===== src/rtl/stall_ctrl_pkg.sv =====
// stall_ctrl_pkg: shared definitions for the pipeline stall/flush sequencer.
//   md_state_e      - sequencer FSM state encoding (RUN / MD_WAIT / MD_DONE)
//   MUL_CYCLES_DEF  - default EX-stall length of a multiply
//   DIV_CYCLES_DEF  - default EX-stall length of a divide
//   REG_ZERO        - architectural zero register, used as the "no destination" tag
package stall_ctrl_pkg;

  typedef enum logic [1:0] {
    RUN     = 2'd0,
    MD_WAIT = 2'd1,
    MD_DONE = 2'd2
  } md_state_e;

  localparam int MUL_CYCLES_DEF = 4;
  localparam int DIV_CYCLES_DEF = 32;

  localparam logic [4:0] REG_ZERO = 5'd0;

endpackage


===== src/rtl/stall_ctrl_if.sv =====
// stall_ctrl_if: hazard-request / pipeline-control bundle of the stall sequencer.
//   i_*  hazard requests and ID-stage instruction info (driven by the hazard side)
//   o_*  PC / IF-ID / ID-EX controls, mult/div status, EX destination, perf counters
// Modports:
//   master - hazard/pipeline side: drives i_*, observes o_*
//   slave  - stall_ctrl: consumes i_*, drives o_*
interface stall_ctrl_if;

  logic [4:0]  i_wra;
  logic        i_wen;
  logic        i_pause;
  logic        i_loadUse;
  logic        i_branchTaken;
  logic        i_mdStart;
  logic        i_mdIsDiv;

  logic        o_pcEn;
  logic        o_ifidEn;
  logic        o_ifidFlush;
  logic        o_idexFlush;
  logic        o_mdBusy;
  logic        o_mdDone;
  logic [4:0]  o_wra;
  logic [31:0] o_perfStall;
  logic [31:0] o_perfFlush;

  modport master (
    output i_wra, i_wen, i_pause, i_loadUse, i_branchTaken, i_mdStart, i_mdIsDiv,
    input  o_pcEn, o_ifidEn, o_ifidFlush, o_idexFlush, o_mdBusy, o_mdDone,
           o_wra, o_perfStall, o_perfFlush
  );

  modport slave (
    input  i_wra, i_wen, i_pause, i_loadUse, i_branchTaken, i_mdStart, i_mdIsDiv,
    output o_pcEn, o_ifidEn, o_ifidFlush, o_idexFlush, o_mdBusy, o_mdDone,
           o_wra, o_perfStall, o_perfFlush
  );

endinterface


===== src/rtl/stall_perf_cnt.sv =====
// stall_perf_cnt: 32-bit saturating event counter.
// Ports:
//   clk    core clock, rising edge
//   rstn   asynchronous active-low reset, loads INIT_VAL
//   i_inc  count one event this cycle
//   o_cnt  current count; sticks at 32'hFFFFFFFF once reached
// Parameter INIT_VAL is the value loaded by reset (0 in the core).
module stall_perf_cnt #(
  parameter logic [31:0] INIT_VAL = 32'd0
) (
  input  logic        clk,
  input  logic        rstn,
  input  logic        i_inc,
  output logic [31:0] o_cnt
);

  logic [31:0] cnt_q;

  // NOTE: sequential state is written with non-blocking (<=) so every flop
  // samples values from before the edge, independent of block ordering.
  always_ff @(posedge clk or negedge rstn) begin
    if (!rstn) begin
      cnt_q <= INIT_VAL;
    end else if (i_inc && (cnt_q != 32'hFFFF_FFFF)) begin
      cnt_q <= cnt_q + 32'd1;
    end
  end

  assign o_cnt = cnt_q;

endmodule


===== src/rtl/stall_ctrl.sv =====
// stall_ctrl: pipeline stall/flush sequencer for the five-stage core.
// Turns hazard requests (pause, load-use, taken branch, mult/div start) into
// PC / IF-ID / ID-EX enables and flushes, sequences multi-cycle mult/div EX
// stalls, and emits the bubble-aware EX destination register for forwarding.
// Ports:
//   clk   core clock, rising edge
//   rstn  asynchronous active-low reset
//   bus   stall_ctrl_if.slave (hazard inputs i_*, pipeline controls o_*)
// Parameters: MUL_CYCLES (>=1), DIV_CYCLES (>=MUL_CYCLES) EX-stall lengths.
// Build option: define STALL_CTRL_PERF_EN to build the saturating stall/flush
// cycle counters; otherwise o_perfStall/o_perfFlush are constant 0.
module stall_ctrl
  import stall_ctrl_pkg::*;
#(
  parameter int MUL_CYCLES = MUL_CYCLES_DEF,
  parameter int DIV_CYCLES = DIV_CYCLES_DEF
) (
  input  logic         clk,
  input  logic         rstn,
  stall_ctrl_if.slave  bus
);

  localparam int CNT_W = $clog2(DIV_CYCLES + 1);
  localparam logic [CNT_W-1:0] MUL_LOAD = CNT_W'(MUL_CYCLES - 1);
  localparam logic [CNT_W-1:0] DIV_LOAD = CNT_W'(DIV_CYCLES - 1);

  md_state_e        state_q;
  logic [CNT_W-1:0] cnt_q;

  logic stall_req;
  logic in_wait;
  logic issue;
  logic md_issue;
  logic pc_en;
  logic ifid_flush;

  assign stall_req = bus.i_pause | bus.i_loadUse;
  assign in_wait   = (state_q == MD_WAIT);
  // An ID instruction advances into EX only when neither a mult/div is
  // occupying EX nor a hazard holds it in ID.
  assign issue     = ~in_wait & ~stall_req;
  assign md_issue  = issue & bus.i_mdStart;

  // NOTE: combinational outputs are continuous assigns of full expressions,
  // so every output has a value on every path and no latch can be inferred.
  assign pc_en           = issue;
  assign ifid_flush      = issue & bus.i_branchTaken;
  assign bus.o_pcEn      = pc_en;
  assign bus.o_ifidEn    = issue;
  assign bus.o_idexFlush = ~issue;
  assign bus.o_ifidFlush = ifid_flush;
  assign bus.o_mdBusy    = in_wait;
  assign bus.o_mdDone    = (state_q == MD_DONE);

  // NOTE: only the control state is reset; an async reset mid-MD_WAIT drops
  // straight back to RUN, so no o_mdDone is ever produced for that op.
  always_ff @(posedge clk or negedge rstn) begin
    if (!rstn) begin
      state_q <= RUN;
      cnt_q   <= '0;
    end else begin
      case (state_q)
        RUN, MD_DONE: begin
          // MD_DONE behaves like RUN, so a back-to-back mult/div re-enters
          // MD_WAIT without an intervening RUN cycle.
          if (md_issue) begin
            state_q <= MD_WAIT;
            cnt_q   <= bus.i_mdIsDiv ? DIV_LOAD : MUL_LOAD;
          end else begin
            state_q <= RUN;
          end
        end
        MD_WAIT: begin
          if (cnt_q == '0) begin
            state_q <= MD_DONE;
          end else begin
            cnt_q <= cnt_q - 1'b1;
          end
        end
        default: state_q <= RUN;
      endcase
    end
  end

  // EX destination as seen by forwarding: bubbles carry the zero register.
  always_ff @(posedge clk or negedge rstn) begin
    if (!rstn) begin
      bus.o_wra <= REG_ZERO;
    end else begin
      bus.o_wra <= (issue && bus.i_wen) ? bus.i_wra : REG_ZERO;
    end
  end

`ifdef STALL_CTRL_PERF_EN
  stall_perf_cnt #(.INIT_VAL(32'd0)) u_perf_stall (
    .clk   (clk),
    .rstn  (rstn),
    .i_inc (~pc_en),
    .o_cnt (bus.o_perfStall)
  );

  stall_perf_cnt #(.INIT_VAL(32'd0)) u_perf_flush (
    .clk   (clk),
    .rstn  (rstn),
    .i_inc (ifid_flush),
    .o_cnt (bus.o_perfFlush)
  );
`else
  assign bus.o_perfStall = 32'd0;
  assign bus.o_perfFlush = 32'd0;
`endif

endmodule


===== src/flat_wrapper.sv =====
// flat-port wrapper written by rule: the top's interface ports become plain ports
module stall_ctrl_flat import stall_ctrl_pkg::*;
#(
  parameter int MUL_CYCLES = MUL_CYCLES_DEF,
  parameter int DIV_CYCLES = DIV_CYCLES_DEF
)
  (clk, rstn, bus_i_wra, bus_i_wen, bus_i_pause, bus_i_loadUse, bus_i_branchTaken, bus_i_mdStart, bus_i_mdIsDiv, bus_o_pcEn, bus_o_ifidEn, bus_o_ifidFlush, bus_o_idexFlush, bus_o_mdBusy, bus_o_mdDone, bus_o_wra, bus_o_perfStall, bus_o_perfFlush);
  stall_ctrl_if bus_i ();
  input  logic clk;
  input  logic rstn;
  input wire logic [$bits(bus_i.i_wra)-1:0] bus_i_wra;
  input wire logic [$bits(bus_i.i_wen)-1:0] bus_i_wen;
  input wire logic [$bits(bus_i.i_pause)-1:0] bus_i_pause;
  input wire logic [$bits(bus_i.i_loadUse)-1:0] bus_i_loadUse;
  input wire logic [$bits(bus_i.i_branchTaken)-1:0] bus_i_branchTaken;
  input wire logic [$bits(bus_i.i_mdStart)-1:0] bus_i_mdStart;
  input wire logic [$bits(bus_i.i_mdIsDiv)-1:0] bus_i_mdIsDiv;
  output wire logic [$bits(bus_i.o_pcEn)-1:0] bus_o_pcEn;
  output wire logic [$bits(bus_i.o_ifidEn)-1:0] bus_o_ifidEn;
  output wire logic [$bits(bus_i.o_ifidFlush)-1:0] bus_o_ifidFlush;
  output wire logic [$bits(bus_i.o_idexFlush)-1:0] bus_o_idexFlush;
  output wire logic [$bits(bus_i.o_mdBusy)-1:0] bus_o_mdBusy;
  output wire logic [$bits(bus_i.o_mdDone)-1:0] bus_o_mdDone;
  output wire logic [$bits(bus_i.o_wra)-1:0] bus_o_wra;
  output wire logic [$bits(bus_i.o_perfStall)-1:0] bus_o_perfStall;
  output wire logic [$bits(bus_i.o_perfFlush)-1:0] bus_o_perfFlush;
  assign bus_i.i_wra = bus_i_wra;
  assign bus_i.i_wen = bus_i_wen;
  assign bus_i.i_pause = bus_i_pause;
  assign bus_i.i_loadUse = bus_i_loadUse;
  assign bus_i.i_branchTaken = bus_i_branchTaken;
  assign bus_i.i_mdStart = bus_i_mdStart;
  assign bus_i.i_mdIsDiv = bus_i_mdIsDiv;
  assign bus_o_pcEn = bus_i.o_pcEn;
  assign bus_o_ifidEn = bus_i.o_ifidEn;
  assign bus_o_ifidFlush = bus_i.o_ifidFlush;
  assign bus_o_idexFlush = bus_i.o_idexFlush;
  assign bus_o_mdBusy = bus_i.o_mdBusy;
  assign bus_o_mdDone = bus_i.o_mdDone;
  assign bus_o_wra = bus_i.o_wra;
  assign bus_o_perfStall = bus_i.o_perfStall;
  assign bus_o_perfFlush = bus_i.o_perfFlush;
  stall_ctrl #(.MUL_CYCLES(MUL_CYCLES), .DIV_CYCLES(DIV_CYCLES)) u_core (.clk(clk), .rstn(rstn), .bus(bus_i));
endmodule

===== config.mk =====
export PLATFORM = ihp-sg13g2
export DESIGN_NAME = stall_ctrl_flat
export DESIGN_NICKNAME = d
export VERILOG_FILES = /design/src/rtl/stall_ctrl_pkg.sv /design/src/rtl/stall_ctrl_if.sv /design/src/rtl/stall_perf_cnt.sv /design/src/rtl/stall_ctrl.sv /design/src/flat_wrapper.sv
export SDC_FILE = /design/constraint.sdc
export NUM_CORES = 1
export LEC_CHECK = 0
export BUFFER_PORTS_ARGS = -buffer_cell sg13g2_buf_4
export CORE_UTILIZATION = 25
export CTS_BUF_LIST = sg13g2_buf_16
export CTS_CLUSTER_DIAMETER = 60
export CTS_CLUSTER_SIZE = 8
export DETAILED_ROUTE_END_ITERATION = 12
export GPL_TIMING_DRIVEN = 0
export MAX_ROUTING_LAYER = Metal4
export SLEW_MARGIN = 5
export SYNTH_ARGS = -nofsm -noshare
export SYNTH_HDL_FRONTEND = slang
export SYNTH_SLANG_ARGS = --single-unit

===== constraint.sdc =====
create_clock -name clk -period 0.95 [get_ports clk]
set_input_delay 0.0475 -clock clk [delete_from_list [all_inputs] [get_ports clk]]
set_output_delay 0.0475 -clock clk [all_outputs]
set_load 0.02 [all_outputs]

### After elaboration in Yosys (flattened, before gate mapping)

Index checks and enable logic that the tools add are counted.

* output and inout bits: 75
* input bits: 13
* bits in registers: 13

* eq/ne operators: 5
* reduce and logical (&&, ||, !) cells: 6
* $add $sub $neg: 1
* bitwise operators: 7
* multiplexer cells: 8

Operators with widths (number)
* $mux W6: 2
* $pmux W6 S2: 1
* $mux W5: 2
* $logic_not A6 Y1: 1
* $sub A6 B1 Y6 const B: 1
* $ne A2 B2 Y1 const B: 2
* $pmux W2 S2: 1
* $and A1 B1 Y1: 3
* $not A1 Y1: 3
* $reduce_and A3 Y1: 1
* $eq A2 B1 Y1 const B: 1
* $eq A2 B2 Y1 const B: 1
* $logic_not A2 Y1: 1
* $mux W2: 1
* $ne A2 B1 Y1 const B: 1
* $reduce_bool A2 Y1: 1
* $reduce_or A2 Y1: 1
* $logic_and A1 B1 Y1: 1
* $mux W1: 1
* $or A1 B1 Y1: 1

### Logic depth before layout (Yosys ltp)

Gate-level depths: netlist of the first run.

* word-level depth: 6
* depth in mapped cells: 6
* mapped depth without buffers: 6

### Least setup slack after synthesis of the first run

OpenSTA, ideal clock, no wires.

* path type: reg-to-reg
* start: register u_core.cnt_q[0]
* end: register u_core.cnt_q[0]
* path slack: 0.087 ns
* cell stages (with the launch flop): 6
* path buffers: 0
* data arrival time: 0.740 ns
* library setup time: 0.122 ns
* data required time: 0.828 ns
* cell sequence: dfrbpq_1 -> or3_2 -> o21ai_1 -> and2_2 -> inv_2 -> mux2_1

* longest elaborated chain between the ends: 3
* elaborated cells on any way between the ends: 6
* classes of those cells: add/sub: 1; eq/ne: 1; mux: 2; reduce/logical: 2

Ends and longest elaborated chain
* from (decl): line stall_ctrl.sv:28 `logic [CNT_W-1:0] cnt_q;`
* from (signal assigned): line stall_ctrl.sv:68 `cnt_q <= bus.i_mdIsDiv ? DIV_LOAD : MUL_LOAD;`
* from (signal assigned): line stall_ctrl.sv:77 `cnt_q <= cnt_q - 1'b1;`
* $sub A6 B1 Y6 / $logic_not A6 Y1 (equally long branches): line stall_ctrl.sv:77, stall_ctrl.sv:74
* $mux W6 / $ne A2 B2 Y1 (equally long branches)
* $pmux W6 S2 / $reduce_and A3 Y1 (equally long branches)

Several ways; a longest one is shown, not always the timed one. The select of a mux whose other input is x is not followed.
A chain may end at the register's enable or synchronous reset.

### Worst setup path in the final report of the first run

* start: register u_core.state_q[1]
* end: register u_core.cnt_q[4]

* longest elaborated chain between the ends: 6
* elaborated cells on any way between the ends: 12
* classes of those cells: eq/ne: 4; mux: 1; bitwise: 3; reduce/logical: 4

Ends and longest elaborated chain
* from (decl): line stall_ctrl.sv:27 `md_state_e state_q;`
* from (signal assigned): line stall_ctrl.sv:59 `state_q <= RUN;`
* from (signal assigned): line stall_ctrl.sv:67 `state_q <= MD_WAIT;`
* from (signal assigned): line stall_ctrl.sv:70 `state_q <= RUN;`
* $eq A2 B1 Y1: line stall_ctrl.sv:38, stall_ctrl.sv:62
* $not A1 Y1: line stall_ctrl.sv:41 `assign issue = ~in_wait & ~stall_req;`
* $and A1 B1 Y1: line stall_ctrl.sv:41
* $and A1 B1 Y1: line stall_ctrl.sv:42 `assign md_issue = issue & bus.i_mdStart;`
* $ne A2 B1 Y1 (no line)
* $reduce_and A3 Y1 (no line)

Several ways; a longest one is shown, not always the timed one.

==> results.ini, run 1 <==
[status]
status = finished, final reports clean

[grt]
grt-busiest-layer = Metal2
antenna_found_initial = 0
grt_pass1_wl_um = 5688
grt_usage = 0.05886
grt_max_degree = 9
metal3_usage = 0.07165
grt_pass1_vias = 808
grt-ovfl-total = 0
grt_use_metal4 = 0
use_metal2 = 0.1009

[worst_setup_path]
crit_buf_inv = 1
worstPathCellList = nand2b_2, buf_1, nor4_2, a22oi_1, o21ai_1
worstReg2RegEnd = u_core.cnt_q[4]
cp.arrival_ps = 900
r2r_start = u_core.state_q[1]
crit_path_top_delay_cell = nand2b_2
r2r_slack_ps = 40
crit_family = simple AND/OR/NAND/NOR gates
reg2regPathDepth = 5
crit_path_end_kind = flop
cp_max_fo = 7
cp-start-kind = flop
crit_required_ps = 940
path_class = flop to flop
max_stage_delay_ps = 180

[drt]
vias = 767
viasPerCell = 3.455
drc = 0
antenna_left = 0
routed_wl_um = 3959
routedWlPerCell_um = 17.83
drtPass1Iterations = 4
drt-initial-drc-count = 32

[cts]
cts_tree = done
cts_buffers = 3
ctsLongestPathBuffers = 2
clock_sinks = 13
h-tree-depth = 1
cts_root_buf = buf_16
clk_pin_slew_ps = 20
insertion_delay_ps = 120

[floorplanning]
start_util = 0.2613
die_w_um = 113.6
io-pin-count = 88
tap_cells = 0
rows = 20
dieArea_sq_um = 12910
core_area_sq_um = 5915
die_h_um = 113.6

[placement]
placed_cell_area_sq_um = 2351
place_hpwl_um = 3451
portBuffers = 23
gp_congestion = 0.7319

[logic_synthesis]
avgSynthCellArea_sq_um = 12.47
synth_cell_types = 22
ys.flop_type = dfrbpq_1
ys_seq_area_frac = 0.4120
syn_area_sq_um = 1546
syn_inst = 124
ys_warn_count = 1
synth-seq-cells = 13

[timing]
maxSlewHeadroom = 0.9078
drv_slew = 0
period_minus_slack_ps = 910.8
worstMarginPinSlew_ps = 231.3
drv_fanout = 0
skew_ps = 1.068
finalSetupViolations = 0
grt_setup_unrepaired = yes
worst_hold_slack_ps = 72.27
fin_crit_sh = 0.9587
hold_viol = 0
fmax_ghz = 1.098

[cells_and_area]
stdcell_area_sq_um = 2540
finish.utilization = 0.4294
layout.cells.most_common = buf_1
nNetsFinal = 236
antenna_cells = 0
most-common-layout-cells = buf_1, tielo, buf_4
synthToLayoutAreaGrowth_pct = 64.32
final_layout_size_suffix_gt1_frac = 0.1441

[power_and_ir_drop]
ir_drop_uv = 3690
power_density_nw_per_um2 = 941.6
cellLeakagePower_nw = 222.2

[job]
drv_cap = 0

[min_path]
hold_depth = 2
min_path_type = primary input to flop
min_from = bus_i_wra[0]
worstHoldEndpoint = u_core.bus.o_wra[0]

-- kinds of logic after synthesis --
logic type / Yosys count / share of synthesized area
compound gates: 12 / 0.08094
mux: 1 / 0.01174
buf+inv: 72 / 0.3322
other cells: 1 / 0.004695
simple gates: 25 / 0.1585
flops: 13 / 0.4120
-- final cells by class --
cell class	count	area [sq um]
Sequential cell	13	636.9
Clock buffer	3	136.1
Multi-Input combinational cell	38	388.3
Tie cell	64	464.5
Timing Repair Buffer	31	391.9
Fill cell	392	3375
Clock inverter	1	5.443
Inverter	7	45.36
Buffer	65	471.7
-- routing by layer --
metal	wire length, um	vias to the layer above
Metal1	-	469
Metal2	1943	290
Metal3	1977	8
Metal4	38	0
Metal5	0	-
-- synth_stat cells (2+ instances only) --
cell type	n	area [sq um]
a21o_1	2	25.40
a22oi_1	2	21.70
and2_1	10	90.72
buf_1	65	471.7
dfrbpq_1	13	636.9
inv_1	5	27.22
inv_2	2	14.52
nand2_1	2	14.52
nor2_1	2	14.52
nor2b_1	2	18.14
nor3_1	3	27.22
o21ai_1	6	54.43
-- how the worst max path moves through the flow --
stage / start / to / depth (start not counted)
after floorplan: u_core.cnt_q[0] / u_core.cnt_q[0] / 5
after global placement: u_core.cnt_q[0] / u_core.cnt_q[0] / 5
after detailed placement: u_core.cnt_q[0] / u_core.cnt_q[0] / 5
after CTS: u_core.cnt_q[0] / u_core.cnt_q[0] / 5
after global routing: u_core.state_q[1] / u_core.cnt_q[4] / 5
final: u_core.state_q[1] / u_core.cnt_q[4] / 5
-- where the power goes --
group / total, mW / switching [mW] / internal [mW]
combinational: 0.716 / 0.397 / 0.319
sequential: 1.05 / 0.0847 / 0.968
clock: 0.623 / 0.160 / 0.463
total: 2.39 / 0.642 / 1.75
-- metrics by stage --
step	setup WS [ps]	total power [mW]	TNS (ps)	std cells
floorplan	87.49	1.526	0	187
global placement	19.65	1.699	0	210
detailed placement	26.64	1.698	0	212
CTS	17.27	2.327	0	216
global route	-9.092	2.529	-13.75	222
finish	39.21	2.392	0	222
-- repair_timing --
item	in CTS	in global routing
hold buffers	0	0
endpoints found under the setup margin	0	3
resized for setup	0	1
setup buffers	0	6
-- registers in the layout, summed over array words and instances (netlist names) --
register / cells
u_core.cnt_q: 6
u_core.bus.o_wra: 5
u_core.state_q: 2
-- worst reg2reg max path: stages, from the launching register on --
cell      delay, ps
dfrbpq_1        170
nand2b_2        180
buf_1           120
nor4_2          160
a22oi_1         110
o21ai_1          50
Note: power is estimated with default switching activity, not from simulation.
==> run 2, diff against run 1 <==
- SYNTH_HIERARCHICAL: not set -> 1
==> results.ini, run 2 <==
[logic_synthesis]
syn_inst = 123  ; -0.81%
synth_comb_area_leader = buffers and inverters
synthTopCellsByCount = buf_1, dfrbpq_1, and2_1, inv_1
ys_seq_area_frac = 0.4164  ; +0.004399
synth_top_area_share = 0.4164  ; +0.004399
avgSynthCellArea_sq_um = 12.44  ; -0.25%
synth.largest_area_cell = dfrbpq_1
synth-xor-area-share = 0.01898  ; +0.01898
yosys-top-cells-area = dfrbpq_1, buf_1, and2_1
ys_warn_count = 4  ; +3
synth-compound-area-share = 0.05096  ; -0.02998
synth-seq-cells = 13  ; unchanged
synth_cell_types = 22  ; unchanged
synth-simple-area-share = 0.1720  ; +0.01355
synth_mux_area_frac = 0  ; -0.01174
syn_area_sq_um = 1530  ; -1.1%
ys.flop_type = dfrbpq_1
synth_most_common_cell = buf_1

[min_path]
min_path_type = primary input to flop

[timing]
skew_ps = 1.262  ; +0.1941 ps
worst_hold_slack_ps = 73.41  ; +1.144 ps
drv_fanout = 0  ; unchanged
finalSetupViolations = 0  ; unchanged
worstMarginPinSlew_ps = 231.9  ; +0.6177 ps
fin_crit_sh = 0.9592  ; about the same
fmax_ghz = 1.097  ; about the same
worst_slack_ps = 38.73  ; -0.4798 ps
drv_slew = 0  ; unchanged
hold_viol = 0  ; unchanged
period_minus_slack_ps = 911.3  ; +0.4798 ps
maxSlewHeadroom = 0.9075  ; about the same

[status]
status = finished, final reports clean

[worst_setup_path]
path_class = flop to flop
crit_buf_inv = 0  ; -1
max_stage_delay_ps = 230  ; +50 ps
worstPathCellList = or4_1, o21ai_1, and2_2, a221oi_1
crit_path_end_kind = flop
crit_family = simple AND/OR/NAND/NOR gates
crit_path_top_delay_cell = or4_1
cp.arrival_ps = 910  ; about the same
crit_required_ps = 940  ; about the same
cp_max_fo = 6  ; -1
cp-start-kind = flop

[drt]
drtPass1Iterations = 4  ; unchanged
wl_metal2_um = 2183  ; +12%
routed_wl_um = 4120  ; +4.1%
drc = 0  ; unchanged
vias = 779  ; +1.6%
routedWlPerCell_um = 18.31  ; +2.7%
viasPerCell = 3.462  ; +0.21%
drt-initial-drc-count = 53  ; +66%
wl_metal3_um = 1921  ; -2.8%
antenna_left = 0  ; unchanged
route.metal4.wl_um = 15  ; -61%

[cells_and_area]
layout.cells.most_common = buf_1
final_layout_size_suffix_gt1_frac = 0.1644  ; +0.02030
antenna_cells = 0  ; unchanged
finish.utilization = 0.4426  ; +0.01315
top_register = u_core/cnt_q
synthToLayoutAreaGrowth_pct = 70.11
most-common-layout-cells = buf_1, tielo, buf_4
multi_input_area_sq_um = 384.7  ; -0.93%
regArea_sq_um = 642.3  ; +0.85%
largest_register_ffs = 6  ; unchanged
nFillCells = 368  ; -6.1%
nNetsFinal = 239  ; +1.3%
reg_top3 = u_core/cnt_q: 6 flops, u_core/bus.o_wra: 5 flops, u_core/state_q: 2 flops

[cts]
cts_tree = done
cts_root_buf = buf_16
clock_sinks = 13  ; unchanged
cts_buffers = 3  ; unchanged
insertion_delay_ps = 120  ; about the same
clk_pin_slew_ps = 20  ; about the same
cts_hold_buf = 0  ; unchanged
ctsLongestPathBuffers = 2  ; unchanged
h-tree-depth = 1  ; unchanged

[grt]
grt_usage = 0.05927  ; +0.0004159
grt-ovfl-total = 0  ; unchanged
grt_pass1_vias = 815  ; +0.87%
antenna_found_initial = 0  ; unchanged
grt_pass1_wl_um = 5745  ; +1.0%
grt_max_degree = 9  ; unchanged

[floorplanning]
dieArea_sq_um = 12820  ; -0.73%
io-pin-count = 88  ; unchanged
die_h_um = 113.2  ; -0.37%
rows = 20  ; unchanged
tap_cells = 0  ; unchanged
start_util = 0.2602  ; -0.001165
die_w_um = 113.2  ; -0.37%
core_area_sq_um = 5879  ; -0.61%

[job]
drv_cap = 0  ; unchanged

[power_and_ir_drop]
ir_drop_uv = 4751  ; +29%
power_density_nw_per_um2 = 971.8  ; +3.2%
cellLeakagePower_nw = 220.0  ; -0.99%
power.total_mw = 2.528  ; +5.7%

[placement]
gp_congestion = 0.7432  ; +1.5%
post-place-ws_ps = -92.20  ; -118.8 ps
portBuffers = 23  ; unchanged
place_hpwl_um = 3547  ; +2.8%

[run 2: changes by cell type after synthesis, sizes merged, moves of 2 or more]
cell	before	now
nand3	1	3
or4	0	2
a21o	2	0
and2	11	8
o21ai	6	2
[run 2: path summary, 6_finish.rpt]
check	start	end	slack, ps	cells past startpoint
max in group asynchronous	rstn	u_core/bus.o_wra[2]	560	2
max reg2reg	u_core/cnt_q[0]	u_core/cnt_q[2]	40	4
min reg2reg	u_core/cnt_q[5]	u_core/cnt_q[5]	280	2
min in group asynchronous	rstn	u_core/bus.o_wra[4]	280	2
max	u_core/cnt_q[0]	u_core/cnt_q[2]	40	4
min	bus_i_wra[0]	u_core/bus.o_wra[0]	70	2
[run 2: stage by stage]
stage	cells	setup TNS, ps	cell area (sq um)
final	225	0	2602
after global routing	225	-11.69	2602
after CTS	218	0	2529
after detailed placement	212	-586.5	2342
after global placement	209	-54.34	2321
after floorplan	186	0	1987
[run 2: metal layers]
metal	share of wire	GRT usage
Metal5	0	-
Metal3	0.47	0.07223
Metal2	0.53	0.1014
Metal4	0.0036	0
[run 2: power by group]
| part | switching, mW | internal (mW) | total [mW] |
|---|---|---|---|
| Combinational | 0.417 | 0.417 | 0.835 |
| Sequential | 0.0985 | 0.979 | 1.08 |
| Clock | 0.153 | 0.463 | 0.616 |
[run 2: area by class of cell]
type	count	area share
tie	64	0.1785
clock buffer	3	0.05230
sequential	13	0.2469
multi-input combinational	36	0.1478
buffer	65	0.1813
clock inverter	1	0.002092
inverter	8	0.01674
timing repair buffer	35	0.1743
[run 2: what timing repair did]
action	4_1_cts	5_1_grt
setup buffers	2	7
resized for setup	6	3
pin swaps	2	4
endpoints found under the setup margin	13	12
[run 2: kinds of logic (layout without fill, tap and decap cells)]
logic type,after synthesis,in the layout
compound gates,7,7
xor+xnor,2,2
buf+inv,73,112
flops,13,13
other cells,1,64
simple gates,27,27
